[config.mk]
export PLATFORM = asap7
export DESIGN_NAME = non_max_suppress
export DESIGN_NICKNAME = d
export VERILOG_FILES = /design/src/rtl/non_max_suppress.sv
export SDC_FILE = /design/constraint.sdc
export NUM_CORES = 1
export LEC_CHECK = 0
export ABC_AREA = 0
export BUFFER_PORTS_ARGS = -buffer_cell BUFx3_ASAP7_75t_R
export CELL_PAD_IN_SITES_DETAIL_PLACEMENT = 0
export CELL_PAD_IN_SITES_GLOBAL_PLACEMENT = 1
export CORE_MARGIN = 1
export CORE_UTILIZATION = 44
export CORNER = BC
export DETAILED_ROUTE_END_ITERATION = 12
export PLACE_DENSITY_LB_ADDON = 0.1
export SLEW_MARGIN = 20
export SYNTH_ARGS = -nofsm -noshare
export SYNTH_HDL_FRONTEND = slang
export SYNTH_SLANG_ARGS = --single-unit
[constraint.sdc]
# times in ps, capacitances in fF
create_clock -name clk -period 209 [get_ports clk]
set_clock_uncertainty 15 [all_clocks]
set_input_delay 20.9 -clock clk [delete_from_list [all_inputs] [get_ports clk]]
set_output_delay 20.9 -clock clk [all_outputs]
set_load 1 [all_outputs]
[src/rtl/non_max_suppress.sv]
// Non-maximum suppression over a sliding 3x3 gradient-magnitude window.
// Columns stream in one per clock; the centre pixel survives only if it is a local maximum along its gradient angle.
module non_max_suppress #(
    parameter int BIT_LENGTH     = 5,
    parameter int BIT_LENGTH_ANG = 2
) (
    input  logic                      clk,
    input  logic                      reset,
    input  logic                      enable,
    input  logic [BIT_LENGTH-1:0]     mag_in0,
    input  logic [BIT_LENGTH-1:0]     mag_in1,
    input  logic [BIT_LENGTH-1:0]     mag_in2,
    input  logic [BIT_LENGTH_ANG-1:0] ang_in1,
    output logic [BIT_LENGTH-1:0]     pixel_out,
    output logic                      readable
);

    typedef enum logic [1:0] {
        LOAD    = 2'b00,
        OPERATE = 2'b01,
        OVER    = 2'b10
    } state_t;

    state_t state;

    logic [BIT_LENGTH-1:0]     col0 [3];
    logic [BIT_LENGTH-1:0]     col1 [3];
    logic [BIT_LENGTH-1:0]     col2 [3];
    logic [BIT_LENGTH_ANG-1:0] ang1;
    logic [BIT_LENGTH_ANG-1:0] ang2;
    logic [1:0]                fill_cnt;

    logic [BIT_LENGTH-1:0] centre;
    logic [BIT_LENGTH-1:0] nb_a;
    logic [BIT_LENGTH-1:0] nb_b;
    logic [BIT_LENGTH-1:0] result;
    logic                  fire;

    // The window shifts on every edge regardless of enable; only the
    // FSM/fill counter decide whether the centre is a real image pixel.
    always_ff @(posedge clk or posedge reset) begin
        if (reset) begin
            for (int r = 0; r < 3; r++) begin
                col0[r] <= '0;
                col1[r] <= '0;
                col2[r] <= '0;
            end
            ang1 <= '0;
            ang2 <= '0;
        end else begin
            for (int r = 0; r < 3; r++) begin
                col0[r] <= col1[r];
                col1[r] <= col2[r];
            end
            col2[0] <= mag_in0;
            col2[1] <= mag_in1;
            col2[2] <= mag_in2;
            ang1    <= ang2;
            ang2    <= ang_in1;
        end
    end

    always_ff @(posedge clk or posedge reset) begin
        if (reset) begin
            fill_cnt <= 2'd0;
        end else if (enable && fill_cnt != 2'd3) begin
            fill_cnt <= fill_cnt + 2'd1;
        end
    end

    always_ff @(posedge clk or posedge reset) begin
        if (reset) begin
            state <= LOAD;
        end else begin
            case (state)
                LOAD:    state <= enable ? OPERATE : LOAD;
                OPERATE: state <= enable ? OPERATE : OVER;
                OVER:    state <= OVER;
                default: state <= OVER;
            endcase
        end
    end

    always_comb begin
        centre = col1[1];
        nb_a   = col0[1];
        nb_b   = col2[1];
        case (ang1)
            BIT_LENGTH_ANG'(0): begin nb_a = col0[1]; nb_b = col2[1]; end
            BIT_LENGTH_ANG'(1): begin nb_a = col0[2]; nb_b = col2[0]; end
            BIT_LENGTH_ANG'(2): begin nb_a = col1[0]; nb_b = col1[2]; end
            BIT_LENGTH_ANG'(3): begin nb_a = col0[0]; nb_b = col2[2]; end
            default:            begin nb_a = col0[1]; nb_b = col2[1]; end
        endcase
        result = (centre >= nb_a && centre >= nb_b) ? centre : '0;
    end

    assign fire = (state == OPERATE) && (fill_cnt == 2'd3);

    always_ff @(posedge clk or posedge reset) begin
        if (reset) begin
            pixel_out <= '0;
            readable  <= 1'b0;
        end else begin
            pixel_out <= fire ? result : '0;
            readable  <= fire;
        end
    end

endmodule

### Yosys cells after proc, flatten, opt, wreduce, memory -nomap -nowiden

Cells that the tools add are included.

| word-level totals | value |
|---|---|
| register bits | 59 |
| output and inout port bits | 6 |
| word-level logic and storage cells | 36 |

| operators by class | value |
|---|---|
| add/subtract/negate cells | 1 |
| magnitude comparators | 2 |
| equal/unequal tests | 6 |
| mux-type cells | 7 |
| reductions and logical operators | 5 |

Operators by type and width:

| cell | number |
|---|---|
| case mux 5 bit (4 select lines) | 2 |
| >= comparator 5 bit | 2 |
| 2-to-1 mux 5 bit | 2 |
| == test 2 bit, second input constant | 3 |
| == test 2 x 1 -> 1 bit, second input constant | 2 |
| zero test 2 bit | 2 |
| case mux 2 bit (2 select lines) | 1 |
| logical AND 1 bit | 3 |
| adder 2 x 1 -> 2 bit, second input constant | 1 |
| 2-to-1 mux 2 bit | 1 |
| != test 2 bit, second input constant | 1 |
| 2-to-1 mux 1 bit | 1 |

### Depth between registers and ports, before layout

Gate-level depths: netlist (run 1).

| depth | value |
|---|---|
| depth after elaboration | 6 |
| depth in mapped cells | 7 |
| depth with buffers taken out | 6 |

### Worst setup path before layout (run 1)

Ideal clock, no wire load.

| path | value |
|---|---|
| kind | flip-flop to flip-flop |
| start point | reg ang1[0] |
| end point | reg pixel_out[0] |
| data arrival time | 198.2 ps |
| data required time | 179.1 ps |
| slack | -19.1 ps |
| stages on the path, launching flop included | 7 |
| buffers on the path | 0 |
| clock period less this slack | 228.1 ps |
| path through | DFFASRHQNx1 > INVx2 > OA211x2 > OA33x2 > OA211x2 > OAI21x1 > AND4x2 |

| on the way | value |
|---|---|
| cells in the longest elaborated chain, start to end | 6 |

RTL lines:

| what | line | text |
|---|---|---|
| start, declared | 29 | `logic [BIT_LENGTH_ANG-1:0] ang1;` |
| start signal, assigned | 58 | `ang1 <= ang2;` |
| == test 2 bit, or another cell as far along | 88 | `case (ang1)` |
| case mux 5 bit (4 select lines) | 88 |  |
| >= comparator 5 bit | 95 | `result = (centre >= nb_a && centre >= nb_b) ? centre : '0;` |
| logical AND 1 bit (*) | 95 |  |
| 2-to-1 mux 5 bit (*) | 95 |  |
| 2-to-1 mux 5 bit (*) | 105 | `pixel_out <= fire ? result : '0;` |
| end signal, assigned | 105 |  |
| end, declared | 14 | `output logic [BIT_LENGTH-1:0] pixel_out,` |

Every way passes the cells marked *; elsewhere a longest branch is shown, timed or not.
A chain may end at the register's enable or synchronous reset.

### Final worst setup path (run 1)

| path | value |
|---|---|
| start point | reg ang1[1] |
| end point | reg pixel_out[1] |

Same word-level chain as after synthesis.

==> impl_summary.md, run 1 <==
Status
The flow ran to the end, but the final reports show violations. The final reports fail on setup timing.

Critical path
The startpoint type of the worst setup path is a flop. The biggest fanout along the worst timing path is 16. The slowest cell on the critical path is DFFASRHQNx1_ASAP7_75t_R.

The most frequent cell on the critical path is OA211x2_ASAP7_75t_R. The critical path is of the flop to flop type. STA classifies the critical path endpoint as a flop.

Traced cell by cell, the critical path runs through BUFx6f > NAND2x1 > OA211x2 > OA33x2 > OA211x2 > OAI21x1 > AND4x2. The count of cells along the worst register-to-register path is 7. The highest cell delay on the worst timing path is 50 ps.

The data required time of the worst path is 224 ps. STA puts the critical path data arrival time at 252 ps. The critical register-to-register path endpoint is pixel_out[1]. The worst register-to-register path has a setup slack of -28 ps. The critical register-to-register path startpoint is ang1[1].

Synthesis
Synthesis instantiated 24 different standard cells from the library. For this run, the number of Yosys warnings is 1. For this run, the leading register cell type out of synthesis is DFFASRHQNx1_ASAP7_75t_R.

The synthesized design contains 59 register bits. Averaged over all synthesized cells, the footprint is 0.173 um^2. The fraction of registers with async set/reset is 100%. The sequential element share of the synthesized area is 66.3%. After synthesis the cells add up to 33.8 um^2. The instance count of the mapped netlist is 195.

Min path
The path with the worst hold slack has its endpoint at col2[11]. The min-delay analysis places its worst path in the category input pin to flop. The hold path startpoint is mag_in0[1].

The number of stages on the worst hold path is 5.

GRT
The via count of the first global-routing pass is 2182. In the global route stage, overall resource usage came out at 6.52%. The global route total overflow is 0. The wire length of the first global-routing pass is 933 um. Entering global routing, the biggest net connects 60 pins.

Route
Dividing the detail-routed wire length by the instance count gives 1.23 um. The final routed wirelength across all metal layers is 532 um. For this run, the detailed router's first-pass iteration total came to 5. The detail route stage leaves a number of antenna-violating nets equal to 0. The number of remaining DRC errors is 0. In this run, the number of DRC markers left after iteration 0 of detailed routing was 50. The total number of vias is 2225. Using the TritonRoute via totals, the vias-per-cell ratio works out to 5.16.

Final layout
For this run, the post-layout net count is 383. The total non-filler cell area in the finished layout is 47.3 um^2. The final cell count without fillers is 431. The layout overhead on the synthesized area is 40.2%. In the final layout, the share of cells above drive strength 1 is 44.7%. Fill cells in the final layout number 433. The repair_antennas step left the layout with diodes totalling 0.

Power and ir drop
Per report_power, the sequential group accounts for 45.6% of the total. Of the total power, the share spent switching nets is 28.3%. For this design the ratio of total power to cell area is 16300 nW/um^2. The internal power of the cells is 0.000552 W.

IR analysis of the VDD net gives a maximum drop of 3.19 mV. The analysis attributes to cell leakage a power of 20.7 nW. The analysis attributes to net switching a power of 0.000218 W. The relative contribution of the clock network to total power is 38.1%. Combinational logic is responsible for 16.4% of the overall power.

Timing
Static timing analysis puts the maximum clock frequency at 4220 MHz. The post-layout minimum cycle time is 237 ps. In this run the tightest slew margin relative to its limit is 58.7%. The pin slew with the least headroom to its limit is 132 ps. The final number of max-transition violations is 0. Setup repair after global routing could not meet its margin everywhere. The number of failing setup endpoints in the final timing report is 5.

The least setup slack across all paths after layout is -27.9 ps. The number of endpoints with negative hold slack in the final report is 0. The final period utilization is 113%.

Placed design
The cell total after placement is 343. The count of buffers inserted at the top-level ports is 25. The global placer's final weighted congestion is 0.529. Timing analysis after detailed placement gives a worst setup slack of -24.2 ps. The HPWL reported at the end of detailed placement is 337 um. The placed instances occupy a cell area of 40.5 um^2.

Clocking
In this run, post-CTS repair resized a total of 0 instances. The later pin in the worst-skew pair is clocked with a latency of 44 ps. Counting along the longest clock path gives a buffer depth of 2. Clock-pin slew was measured on the worst setup and hold paths at 21 ps.

The clock root buffer master is BUFx2_ASAP7_75t_R. TritonCTS built the clock tree. For this design, the sink count on the clock tree is 59. The number of clock buffers inserted by TritonCTS is 9. The depth of the CTS H-tree is 3.

Die
The die width is 10.8 um. The area of the core is 75.1 um^2. The initial core utilization is 44.9%.

The floorplan die area is 116 um^2. The number of standard-cell rows in the floorplan is 32. For this design the top-level I/O count stands at 26.

The die boundary height is 10.8 um.

Flow run
Across the run, the number of max-cap violations was 0.
## worst max path at each step
stage,slack (ps),end,start,depth (start not counted)
global route,-33,pixel_out[3],ang1[1],7
detailed placement,-24,pixel_out[0],ang1[1],7
CTS,-28,pixel_out[3],ang1[1],7
finish,-28,pixel_out[1],ang1[1],7
global placement,-22,pixel_out[0],ang1[1],7
floorplan,-18,pixel_out[0],ang1[1],7
## power groups by stage
stage | Sequential [W] | Clock (W) | Combinational, W
2_1_floorplan | 0.000360 | 0 | 0.0000772
3_3_place_gp | 0.000360 | 0 | 0.0000957
3_5_place_dp | 0.000361 | 0 | 0.0000963
4_1_cts | 0.000351 | 0.000295 | 0.000125
5_1_grt | 0.000352 | 0.000310 | 0.000133
6_report | 0.000351 | 0.000293 | 0.000126
## synth_stat cells (2+ instances only)
| master | instances | share of area (%) |
|---|---|---|
| DFFASRHQNx1_ASAP7_75t_R | 59 | 66 |
| INVx1_ASAP7_75t_R | 48 | 6.2 |
| OA211x2_ASAP7_75t_R | 20 | 6.9 |
| NAND2x1_ASAP7_75t_R | 18 | 4.7 |
| OA21x2_ASAP7_75t_R | 6 | 1.8 |
| AND4x2_ASAP7_75t_R | 5 | 1.7 |
| AO21x1_ASAP7_75t_R | 4 | 1.0 |
| OAI21x1_ASAP7_75t_R | 4 | 1.4 |
| OR2x2_ASAP7_75t_R | 4 | 1.0 |
| AND2x2_ASAP7_75t_R | 3 | 0.78 |
| BUFx2_ASAP7_75t_R | 3 | 0.65 |
| OR4x1_ASAP7_75t_R | 3 | 0.91 |
| AO211x2_ASAP7_75t_R | 2 | 1.4 |
| MAJx2_ASAP7_75t_R | 2 | 0.78 |
| NOR2x1_ASAP7_75t_R | 2 | 0.52 |
| NOR3x1_ASAP7_75t_R | 2 | 0.95 |
| OA33x2_ASAP7_75t_R | 2 | 0.86 |
| OR3x1_ASAP7_75t_R | 2 | 0.52 |
## layout make-up
cell class / count / area [um^2] / area share [%]
flip-flops and latches: 59 / 22.4 / 47.3
multi-input cells: 81 / 8.73 / 18.5
repair buffers: 104 / 8.15 / 17.2
tie cells: 59 / 2.58 / 5.45
inverters: 49 / 2.16 / 4.56
well taps: 64 / 1.87 / 3.94
clock buffers: 14 / 1.39 / 2.93
clock inverters: 1 / 0.0729 / 0.154
## cell usage in the layout, fill, tap and decap left out
cell type,netlist,final
BUFx2_ASAP7_75t_R,3,84
DFFASRHQNx1_ASAP7_75t_R,59,59
TIEHIx1_ASAP7_75t_R,1,59
INVx1_ASAP7_75t_R,48,48
BUFx3_ASAP7_75t_R,1,29
OA211x2_ASAP7_75t_R,20,20
NAND2x1_ASAP7_75t_R,18,18
OA21x2_ASAP7_75t_R,6,6
AND4x2_ASAP7_75t_R,5,5
OAI21x1_ASAP7_75t_R,4,4
OR2x2_ASAP7_75t_R,4,4
AO21x1_ASAP7_75t_R,4,4
AND2x2_ASAP7_75t_R,3,3
OR4x1_ASAP7_75t_R,3,3
NOR2x1_ASAP7_75t_R,2,2
AO211x2_ASAP7_75t_R,2,2
OA33x2_ASAP7_75t_R,2,2
NOR3x1_ASAP7_75t_R,2,2
OR3x1_ASAP7_75t_R,2,2
MAJx2_ASAP7_75t_R,2,2
BUFx8_ASAP7_75t_R,0,2
BUFx6f_ASAP7_75t_R,1,2
AND3x1_ASAP7_75t_R,1,1
AOI21x1_ASAP7_75t_R,1,1
INVx2_ASAP7_75t_R,1,1
INVx3_ASAP7_75t_R,0,1
BUFx12_ASAP7_75t_R,0,1
## metrics by stage
stage	total power [W]	setup TNS [ps]	utilization, %	hold WS, ps
final	0.000770	-139	63.0	5.27
after global routing	0.000795	-165	63.0	2.70
after CTS	0.000772	-136	63.0	3.72
after detailed placement	0.000457	-117	54.0	6.12
after global placement	0.000456	-108	54.0	6.06
after floorplan	0.000437	-88.2	-	-4.07
## state kept, by name (all words and copies together), names as in the netlist
register,flops
readable,1
state,2
col1,10
centre,5
pixel_out,5
col2,15
ang2,2
col0,15
ang1,2
fill_cnt,2
## routing by layer
| metal | vias up | global-route usage [%] | routed length, um | part of all wire, % |
|---|---|---|---|---|
| M1 | 899 | - | - | - |
| M3 | 88 | 13.0 | 267 | 50 |
| M4 | 18 | 2.98 | 39 | 7.3 |
| M7 | - | 0 | 0 | 0 |
| M2 | 1220 | 13.8 | 208 | 39 |
| M5 | 0 | 2.42 | 16 | 3.0 |
| M6 | 0 | 0 | 0 | 0 |
## critical path: cells and delay by family (launching register included)
family / cells / cell delay [ps]
compound gates: 4 / 99
flops: 1 / 50
simple gates: 2 / 35
buf+inv: 1 / 22
## what timing repair did
action,4_1_cts,5_1_grt
hold endpoints to repair,35,0
setup endpoints to repair,5,5
hold buffers,73,0
setup buffers,0,0
pin swaps,1,0
## cells by family after synthesis
group / Yosys count / synth area share (%)
adders and majority gates: 2 / 0.778
other: 1 / 0.130
DFF: 59 / 66.3
AOI/OAI and AO/OA: 39 / 13.7
buffers and inverters: 54 / 7.73
and+or+nand+nor: 40 / 11.4
Note: power is estimated with default switching activity, not from simulation.
==> inputs of run 2 (changes only) <==
--- a/config.mk
+++ b/config.mk
@@ -10,8 +10,9 @@
 export CELL_PAD_IN_SITES_DETAIL_PLACEMENT = 0
 export CELL_PAD_IN_SITES_GLOBAL_PLACEMENT = 1
 export CORE_MARGIN = 1
-export CORE_UTILIZATION = 44
+export CORE_UTILIZATION = 45
 export CORNER = BC
+export CTS_BUF_LIST = BUFx8_ASAP7_75t_R
 export DETAILED_ROUTE_END_ITERATION = 12
 export PLACE_DENSITY_LB_ADDON = 0.1
 export SLEW_MARGIN = 20
==> constraint.sdc (replaced) <==
# times in ps, capacitances in fF
create_clock -name clk -period 209 [get_ports clk]
set_clock_uncertainty 15 [all_clocks]
set_input_delay 20.9 -clock clk [delete_from_list [all_inputs] [get_ports clk]]
set_output_delay 20.9 -clock clk [all_outputs]
set_load 5 [all_outputs]
==> run 2 against run 1 <==
  * First-iteration DRC count shrank 10%
  * Die area shrank 1.8%
  * The flow finishes with violations (hold timing, setup timing)
  * Fmax grew 0.66%
  * Highest routed layer unchanged
  * Non-clock buffer count shrank 2
  * Cell count shrank 0.70%
  * Worst setup slack gained 1.6 ps
  * Critical path depth is the same
  * Critical path type unchanged
  * Register-to-register slack gained 2 ps
  * Largest power group is now the clock network
  * Sequential power is essentially flat
  * Total power grew 13%
  * Count of clock-buffer cells in the layout shrank 4
  * Wire length grew 6.8%
==> impl_summary.md, run 2 (synthesis results as in run 1) <==
Clocking
The clock transition at the registers of the reported paths is 11 ps (was 21 ps). The source-to-sink clock delay at the later pin of the worst-skew pair was 39 ps (was 44 ps). The buffer count from post-CTS setup fixing is 0 (unchanged). The worst-case clock buffer depth came to 2 (unchanged). The clock root buffer master is BUFx8_ASAP7_75t_R (was BUFx2_ASAP7_75t_R). The number of clock buffers inserted by TritonCTS came to 9 (unchanged). The number of sinks driven by the clock tree is 59 (unchanged).

The TritonCTS clock tree is built (unchanged). The depth of the CTS H-tree was 3 (unchanged).

Min path
The worst hold path class is input pin to async pin (was input pin to flop).

Status
Result of the run: complete, but fails checks (unchanged). Violated checks: hold timing, setup timing (was setup timing).

Timing
The pin slew with the least headroom to its limit is 135 ps (was 132 ps). The number of failing setup endpoints in the final timing report is 5 (unchanged). Unrepaired setup endpoints after global routing: yes (unchanged). The final number of max-transition violations is 0 (unchanged). The final period utilization is 113% (about the same). The least setup slack across all paths after layout is -26.4 ps (was -27.9 ps). The number of endpoints with negative hold slack in the final report is 2 (was 0).

The hold slack is -0.925 ps (was 5.27 ps). The peak clock frequency supported by timing is 4250 MHz (was 4220 MHz). The relative slew slack is 57.7% (was 58.7%). The post-layout minimum cycle time is 235 ps (was 237 ps).

GRT
The global-route usage over all layers is 6.97% (was 6.52%). The wire length of the first global-routing pass was 982 um (was 933 um). The global route total overflow came to 0 (unchanged). The pin count of the biggest net entering global routing came to 60 (unchanged).

The via count of the first global-routing pass was 2248 (was 2182).

Route
The routed wire length on M4 is 44 um (was 39 um). The remaining antenna violation count after routing is 0 (unchanged). The M2 wire length is 208 um (unchanged).

The final routed wirelength across all metal layers came to 568 um (was 532 um). The number of DRC violations after detailed-routing iteration 0 is 45 (was 50). The M3 layer wire length in the routed design was 296 um (was 267 um). The number of remaining DRC errors came to 0 (unchanged).

The iteration count of the initial detailed-routing pass came to 4 (was 5). The average wire length per cell after detail routing is 1.33 um (was 1.23 um). The total number of vias is 2264 (was 2225). The detailed-route vias per instance is 5.29 (was 5.16).

Placed design
The count of buffers inserted at the top-level ports is 25 (unchanged). The global placer's final weighted congestion came to 0.531 (was 0.529). The HPWL reported at the end of detailed placement is 334 um (was 337 um).

Final layout
Leading cell types in the layout, fill and taps excluded: BUFx2_ASAP7_75t_R (72), DFFASRHQNx1_ASAP7_75t_R (59), TIEHIx1_ASAP7_75t_R (59), INVx1_ASAP7_75t_R (49), BUFx3_ASAP7_75t_R (28) (was BUFx2_ASAP7_75t_R (84), DFFASRHQNx1_ASAP7_75t_R (59), TIEHIx1_ASAP7_75t_R (59), INVx1_ASAP7_75t_R (48), BUFx3_ASAP7_75t_R (29)). The final net count came to 381 (was 383). The diode insertion count for antenna repair is 0 (unchanged). The share of the core filled with cells is 66.5% (was 63.0%). The share of final-layout standard cells stronger than drive strength 1 is 44.5% (was 44.7%). The layout overhead on the synthesized area is 41.7% (was 40.2%). The most common cell after layout, fill and taps aside is BUFx2_ASAP7_75t_R (unchanged). Biggest registers after layout: col0 x15, col2 x15, col1 x10 (unchanged).

Power and ir drop
The maximum resistive drop on vdd came to 5.35 mV (was 3.19 mV). The total power divided by cell area is 18200 nW/um^2 (was 16300 nW/um^2). The total leakage power came to 21.3 nW (was 20.7 nW). The post-layout total power is 0.000870 W (was 0.000770 W).

Die
The die boundary height came to 10.7 um (was 10.8 um). The area of the core was 71.9 um^2 (was 75.1 um^2). The initial core utilization is 47.0% (was 44.9%). The die width is 10.7 um (was 10.8 um). The number of standard-cell rows in the floorplan is 31 (was 32). The number of I/O pins is 26 (unchanged). The floorplan die area is 114 um^2 (was 116 um^2).

Critical path
The start-to-end type of the worst setup path is flop to flop (unchanged). The biggest fanout along the worst timing path is 16 (unchanged). The startpoint type of the worst setup path is a flop (unchanged). The data required time of the worst path is 219 ps (was 224 ps).

The data arrival time of the critical path was 245 ps (was 252 ps). The kind of end point of the critical path is a flop (unchanged).

Flow run
The max-cap violation count is 0 (unchanged).
## run 2: area by class of cell
class                   count  area, um^2
inverters                  49        2.16
clock inverters             6       0.379
clock buffers              10        1.75
multi-input cells          81        8.79
tie cells                  59        2.58
fillers                   372        24.0
well taps                  62        1.81
flip-flops and latches     59        22.4
repair buffers            102        7.99
## run 2: per-stage QoR
stage / area [um^2] / cells / TNS (ps) / worst slack, ps
after floorplan: 36.3 / 253 / -88.2 / -18.0
after global placement: 40.4 / 340 / -108 / -21.9
after detailed placement: 40.4 / 340 / -115 / -23.7
after CTS: 47.8 / 428 / -125 / -25.4
after global routing: 47.8 / 428 / -157 / -31.7
final: 47.8 / 428 / -130 / -26.4
## run 2: power by group
group / switching, W / total [W] / internal (W)
Combinational: 0.0000608 / 0.000126 / 0.0000654
Sequential: 0.0000110 / 0.000354 / 0.000343
Clock: 0.000164 / 0.000390 / 0.000226
Total: 0.000236 / 0.000870 / 0.000634
## run 2: path summary, 6_finish.rpt
check / from / end / slack [ps] / depth (start not counted)
min in group clk: enable / fill_cnt[0] / 11 / 5
worst max register to register: ang1[1] / pixel_out[2] / -26 / 7
worst min register to register: ang2[0] / ang1[0] / 16 / 1
worst max-delay path: ang1[1] / pixel_out[2] / -26 / 7
worst min-delay path: reset / col2[11] / -0.9 / 3
max in group asynchronous: reset / pixel_out[0] / 145 / 3
## run 2: metal layers
layer,global-route usage (%),part of all wire (%),up-vias
M4,2.38,7.7,16
M1,-,-,896
M3,14.4,52,87
M5,3.04,3.2,0
M7,0,0,-
M6,0,0,0
M2,14.4,37,1265
## run 2: what timing repair did
action	4_1_cts	5_1_grt
setup endpoints to repair	5	5
hold buffers	72	0
gates cloned	0	0
endpoints found under the hold margin	21	0
pin swaps	1	1
resized for setup	0	1
## run 2: critical path, stage by stage, from the launching register on
cell	delay [ps]
DFFASRHQNx1_ASAP7_75t_R	48
BUFx6f_ASAP7_75t_R	22
NAND2x1_ASAP7_75t_R	7
OA211x2_ASAP7_75t_R	28
OA33x2_ASAP7_75t_R	28
OA211x2_ASAP7_75t_R	27
OAI21x1_ASAP7_75t_R	17
AND4x2_ASAP7_75t_R	27
==> inputs of run 3 (changes only) <==
--- a/config.mk
+++ b/config.mk
@@ -5,12 +5,12 @@
 export SDC_FILE = /design/constraint.sdc
 export NUM_CORES = 1
 export LEC_CHECK = 0
-export ABC_AREA = 0
+export ABC_AREA = 1
 export BUFFER_PORTS_ARGS = -buffer_cell BUFx3_ASAP7_75t_R
 export CELL_PAD_IN_SITES_DETAIL_PLACEMENT = 0
 export CELL_PAD_IN_SITES_GLOBAL_PLACEMENT = 1
 export CORE_MARGIN = 1
-export CORE_UTILIZATION = 45
+export CORE_UTILIZATION = 46
 export CORNER = BC
 export CTS_BUF_LIST = BUFx8_ASAP7_75t_R
 export DETAILED_ROUTE_END_ITERATION = 12
==> run 3 against run 2 <==
  * Global-route usage fell by 0.072 points
  * Largest cell class unchanged
  * Sequential power rose by 3%
  * Critical path type unchanged
  * The flow finishes with violations (setup timing)
  * Flip-flop and latch count did not move
  * First-iteration DRC count fell by 8.9%
  * Largest power group unchanged
  * Highest routed layer unchanged
  * Wire length rose by 7.7%
==> impl_summary.md, run 3 <==
Route
The number of remaining DRC errors was 0 (unchanged). The final routed wirelength across all metal layers is 612 um (was 568 um). The average wire length per cell after detail routing is 1.29 um (was 1.33 um). The remaining antenna violation count after routing was 0 (unchanged). The iteration count of the initial detailed-routing pass is 3 (was 4). The total number of vias is 2358 (was 2264). The number of DRC violations after detailed-routing iteration 0 is 41 (was 45). The detailed-route vias per instance was 4.99 (was 5.29).

Die
The die width is 11.1 um (was 10.7 um). The number of I/O pins was 26 (unchanged). The initial core utilization is 47.2% (was 47.0%). The floorplan die area is 123 um^2 (was 114 um^2). The number of standard-cell rows in the floorplan is 33 (was 31). The area of the core is 80.4 um^2 (was 71.9 um^2). The die boundary height is 11.1 um (was 10.7 um).

Synthesis
The cell type contributing the most total cell area after synthesis is DFFASRHQNx1_ASAP7_75t_R (unchanged). Most used standard cells in the synthesized netlist: DFFASRHQNx1_ASAP7_75t_R (59), INVx1_ASAP7_75t_R (53), NAND2x1_ASAP7_75t_R (25) (was DFFASRHQNx1_ASAP7_75t_R (59), INVx1_ASAP7_75t_R (48), OA211x2_ASAP7_75t_R (20)). Top post-synthesis cells by area: DFFASRHQNx1_ASAP7_75t_R (59%), INVx1_ASAP7_75t_R (6.1%), NAND2x1_ASAP7_75t_R (5.8%) (was DFFASRHQNx1_ASAP7_75t_R (66%), OA211x2_ASAP7_75t_R (6.9%), INVx1_ASAP7_75t_R (6.2%)). The fraction of registers with async set/reset was 100% (unchanged). The count of different cell masters after synthesis was 24 (unchanged). The number of flip-flops and latches in the synthesized netlist is 59 (unchanged).

The count of synthesis-stage warnings from yosys is 1 (unchanged). The cell area after technology mapping is 38.0 um^2 (was 33.8 um^2). The sequential element share of the synthesized area came to 58.9% (was 66.3%). The instance count of the mapped netlist is 225 (was 195). The most frequently used flop master after synthesis is DFFASRHQNx1_ASAP7_75t_R (unchanged). The synthesized area divided by synthesized cell count is 0.169 um^2 (was 0.173 um^2). The most common cell in the netlist is DFFASRHQNx1_ASAP7_75t_R (unchanged).

The share of the synthesized area in the top cell type is 58.9% (was 66.3%).

Critical path
The critical register-to-register path startpoint is ang1[1] (unchanged). The start-to-end type of the worst setup path is flop to flop (unchanged). The worst setup path startpoint is ang1[1] (unchanged). The data arrival time of the critical path came to 230 ps (was 245 ps).

The kind of end point of the critical path is a flop (unchanged). The startpoint type of the worst setup path is a flop (unchanged). The biggest fanout along the worst timing path is 8 (was 16). The data required time of the worst path came to 218 ps (was 219 ps).

Timing
The relative slew slack is 72.4% (was 57.7%). The peak clock frequency supported by timing is 4540 MHz (was 4250 MHz). The post-layout minimum cycle time is 220 ps (was 235 ps). The final number of max-transition violations is 0 (unchanged). The number of endpoints with negative hold slack in the final report is 0 (was 2).

Unrepaired setup endpoints after global routing: yes (unchanged). The hold slack is 7.24 ps (was -0.925 ps). The least setup slack across all paths after layout came to -11.4 ps (was -26.4 ps). The pin slew with the least headroom to its limit came to 88.3 ps (was 135 ps). The number of failing setup endpoints in the final timing report is 5 (unchanged).

The final period utilization came to 105% (was 113%).

Status
Violated checks: setup timing (was hold timing, setup timing). Result of the run: complete, but fails checks (unchanged).

Clocking
The worst-case clock buffer depth was 2 (unchanged). The depth of the CTS H-tree is 3 (unchanged). The clock root buffer master is BUFx8_ASAP7_75t_R (unchanged). The number of sinks driven by the clock tree is 59 (unchanged).

The TritonCTS clock tree is built (unchanged). The number of clock buffers inserted by TritonCTS came to 9 (unchanged). The clock transition at the registers of the reported paths was 11 ps (about the same). The source-to-sink clock delay at the later pin of the worst-skew pair is 40 ps (was 39 ps).

Final layout
The most common cell after layout, fill and taps aside was BUFx2_ASAP7_75t_R (unchanged). The diode insertion count for antenna repair came to 0 (unchanged). The final net count was 422 (was 381). The share of final-layout standard cells stronger than drive strength 1 came to 35.6% (was 44.5%). Leading cell types in the layout, fill and taps excluded: BUFx2_ASAP7_75t_R (73), DFFASRHQNx1_ASAP7_75t_R (59), TIEHIx1_ASAP7_75t_R (59), INVx1_ASAP7_75t_R (54), BUFx3_ASAP7_75t_R (35) (was BUFx2_ASAP7_75t_R (72), DFFASRHQNx1_ASAP7_75t_R (59), TIEHIx1_ASAP7_75t_R (59), INVx1_ASAP7_75t_R (49), BUFx3_ASAP7_75t_R (28)).

The layout overhead on the synthesized area was 39.7% (was 41.7%). Biggest registers after layout: col0 x15, col2 x15, col1 x10 (unchanged).

Power and ir drop
The post-layout total power is 0.000917 W (was 0.000870 W). The maximum resistive drop on vdd is 6.87 mV (was 5.35 mV). The total power divided by cell area came to 17300 nW/um^2 (was 18200 nW/um^2). The total leakage power is 23.9 nW (was 21.3 nW).

Flow run
The max-cap violation count is 0 (unchanged).

GRT
The pin count of the biggest net entering global routing is 37 (was 60). The via count of the first global-routing pass came to 2400 (was 2248). The global-route usage over all layers is 6.90% (was 6.97%). The global route total overflow is 0 (unchanged). The wire length of the first global-routing pass is 1060 um (was 982 um).

Placed design
The setup slack after placement is -17.1 ps (was -23.7 ps). The global placer's final weighted congestion was 0.552 (was 0.531). The HPWL reported at the end of detailed placement is 420 um (was 334 um). The count of buffers inserted at the top-level ports came to 25 (unchanged).

Min path
The worst hold path class is input pin to flop (was input pin to async pin). The hold path startpoint is enable.
[run 3: cell types whose count changed in the layout (fill, tap and decap cells not counted), sizes merged, moves of 3 or more]
cell | previous run | this run
OA211 | 20 | 0
NAND2 | 18 | 35
OAI21 | 4 | 17
BUF | 112 | 123
NOR2 | 2 | 13
NOR3 | 2 | 12
OAI22 | 0 | 10
INV | 55 | 62
NAND3 | 0 | 7
OA21 | 6 | 1
AND4 | 5 | 1
OR2 | 4 | 0
OR4 | 3 | 0
[run 3: stage by stage]
step	cells	area, um^2	util (%)	TNS [ps]
after global placement	382	45.3	56.4	-68.3
final	473	53.0	66.0	-55.7
after detailed placement	382	45.3	56.4	-85.0
after CTS	468	52.6	65.5	-56.0
after floorplan	283	40.5	-	-63.4
after global routing	473	53.0	66.0	-99.1
[run 3: logic make-up (layout without fill, tap and decap cells)]
kind of cell	after synthesis	after routing	share of synthesized area, %
compound gates	33	33	10.8
buf+inv	61	185	8.26
flops	59	59	58.9
other cells	1	59	0.115
simple gates	71	71	21.9
[run 3: final timing paths]
| path | slack (ps) | cells after the start | to |
|---|---|---|---|
| worst max-delay path | -11 | 10 | pixel_out[1] |
| worst min-delay path | 7 | 4 | fill_cnt[0] |
| worst max register to register | -11 | 10 | pixel_out[1] |
| worst min register to register | 17 | 1 | ang1[1] |
| max in group asynchronous | 136 | 5 | col0[4] |
| min in group asynchronous | 10 | 5 | col2[12] |
[run 3: metal layers]
metal	track usage, %	vias to the layer above	wire length [um]	part of all wire [%]
M7	0	-	0	0
M6	0	0	0	0
M5	2.63	0	21	3.4
M4	2.33	22	35	5.7
M3	14.9	69	328	54
M2	13.8	1290	226	37
M1	-	977	-	-
[run 3: what timing repair did]
item | in CTS | in global routing
hold buffers | 69 | 4
pin swaps | 2 | 1
endpoints found under the setup margin | 5 | 5
setup buffers | 1 | 1
gates resized for setup | 2 | 0
endpoints found under the hold margin | 80 | 4
[run 3: layout make-up]
class / instances / area [um^2]
tie: 59 / 2.58
timing repair buffer: 113 / 9.11
clock inverter: 6 / 0.379
multi-input combinational: 104 / 12.4
clock buffer: 10 / 1.75
inverter: 56 / 2.49
tap: 66 / 1.92
sequential: 59 / 22.4
fill: 438 / 27.3
[run 3: worst max-delay path, cell delays in order, from the launching register on]
cell and delay, ps:
DFFASRHQNx1_ASAP7_75t_R 48, BUFx6f_ASAP7_75t_R 22, BUFx3_ASAP7_75t_R 15, AND2x4_ASAP7_75t_R 14, NAND2x1_ASAP7_75t_R 12, NAND2x2_ASAP7_75t_R 10, NOR3x1_ASAP7_75t_R 11, NOR2x1_ASAP7_75t_R 11
NAND2x1_ASAP7_75t_R 10, AOI21x1_ASAP7_75t_R 21, NOR3x1_ASAP7_75t_R 11
[run 3: where the power goes]
part | internal (W) | switching, W | leakage (nW) | total (W)
Combinational | 0.0000704 | 0.0000914 | 15.3 | 0.000162
Sequential | 0.000349 | 0.0000158 | 6.92 | 0.000365
Clock | 0.000226 | 0.000164 | 1.75 | 0.000390
Total | 0.000646 | 0.000271 | 23.9 | 0.000917
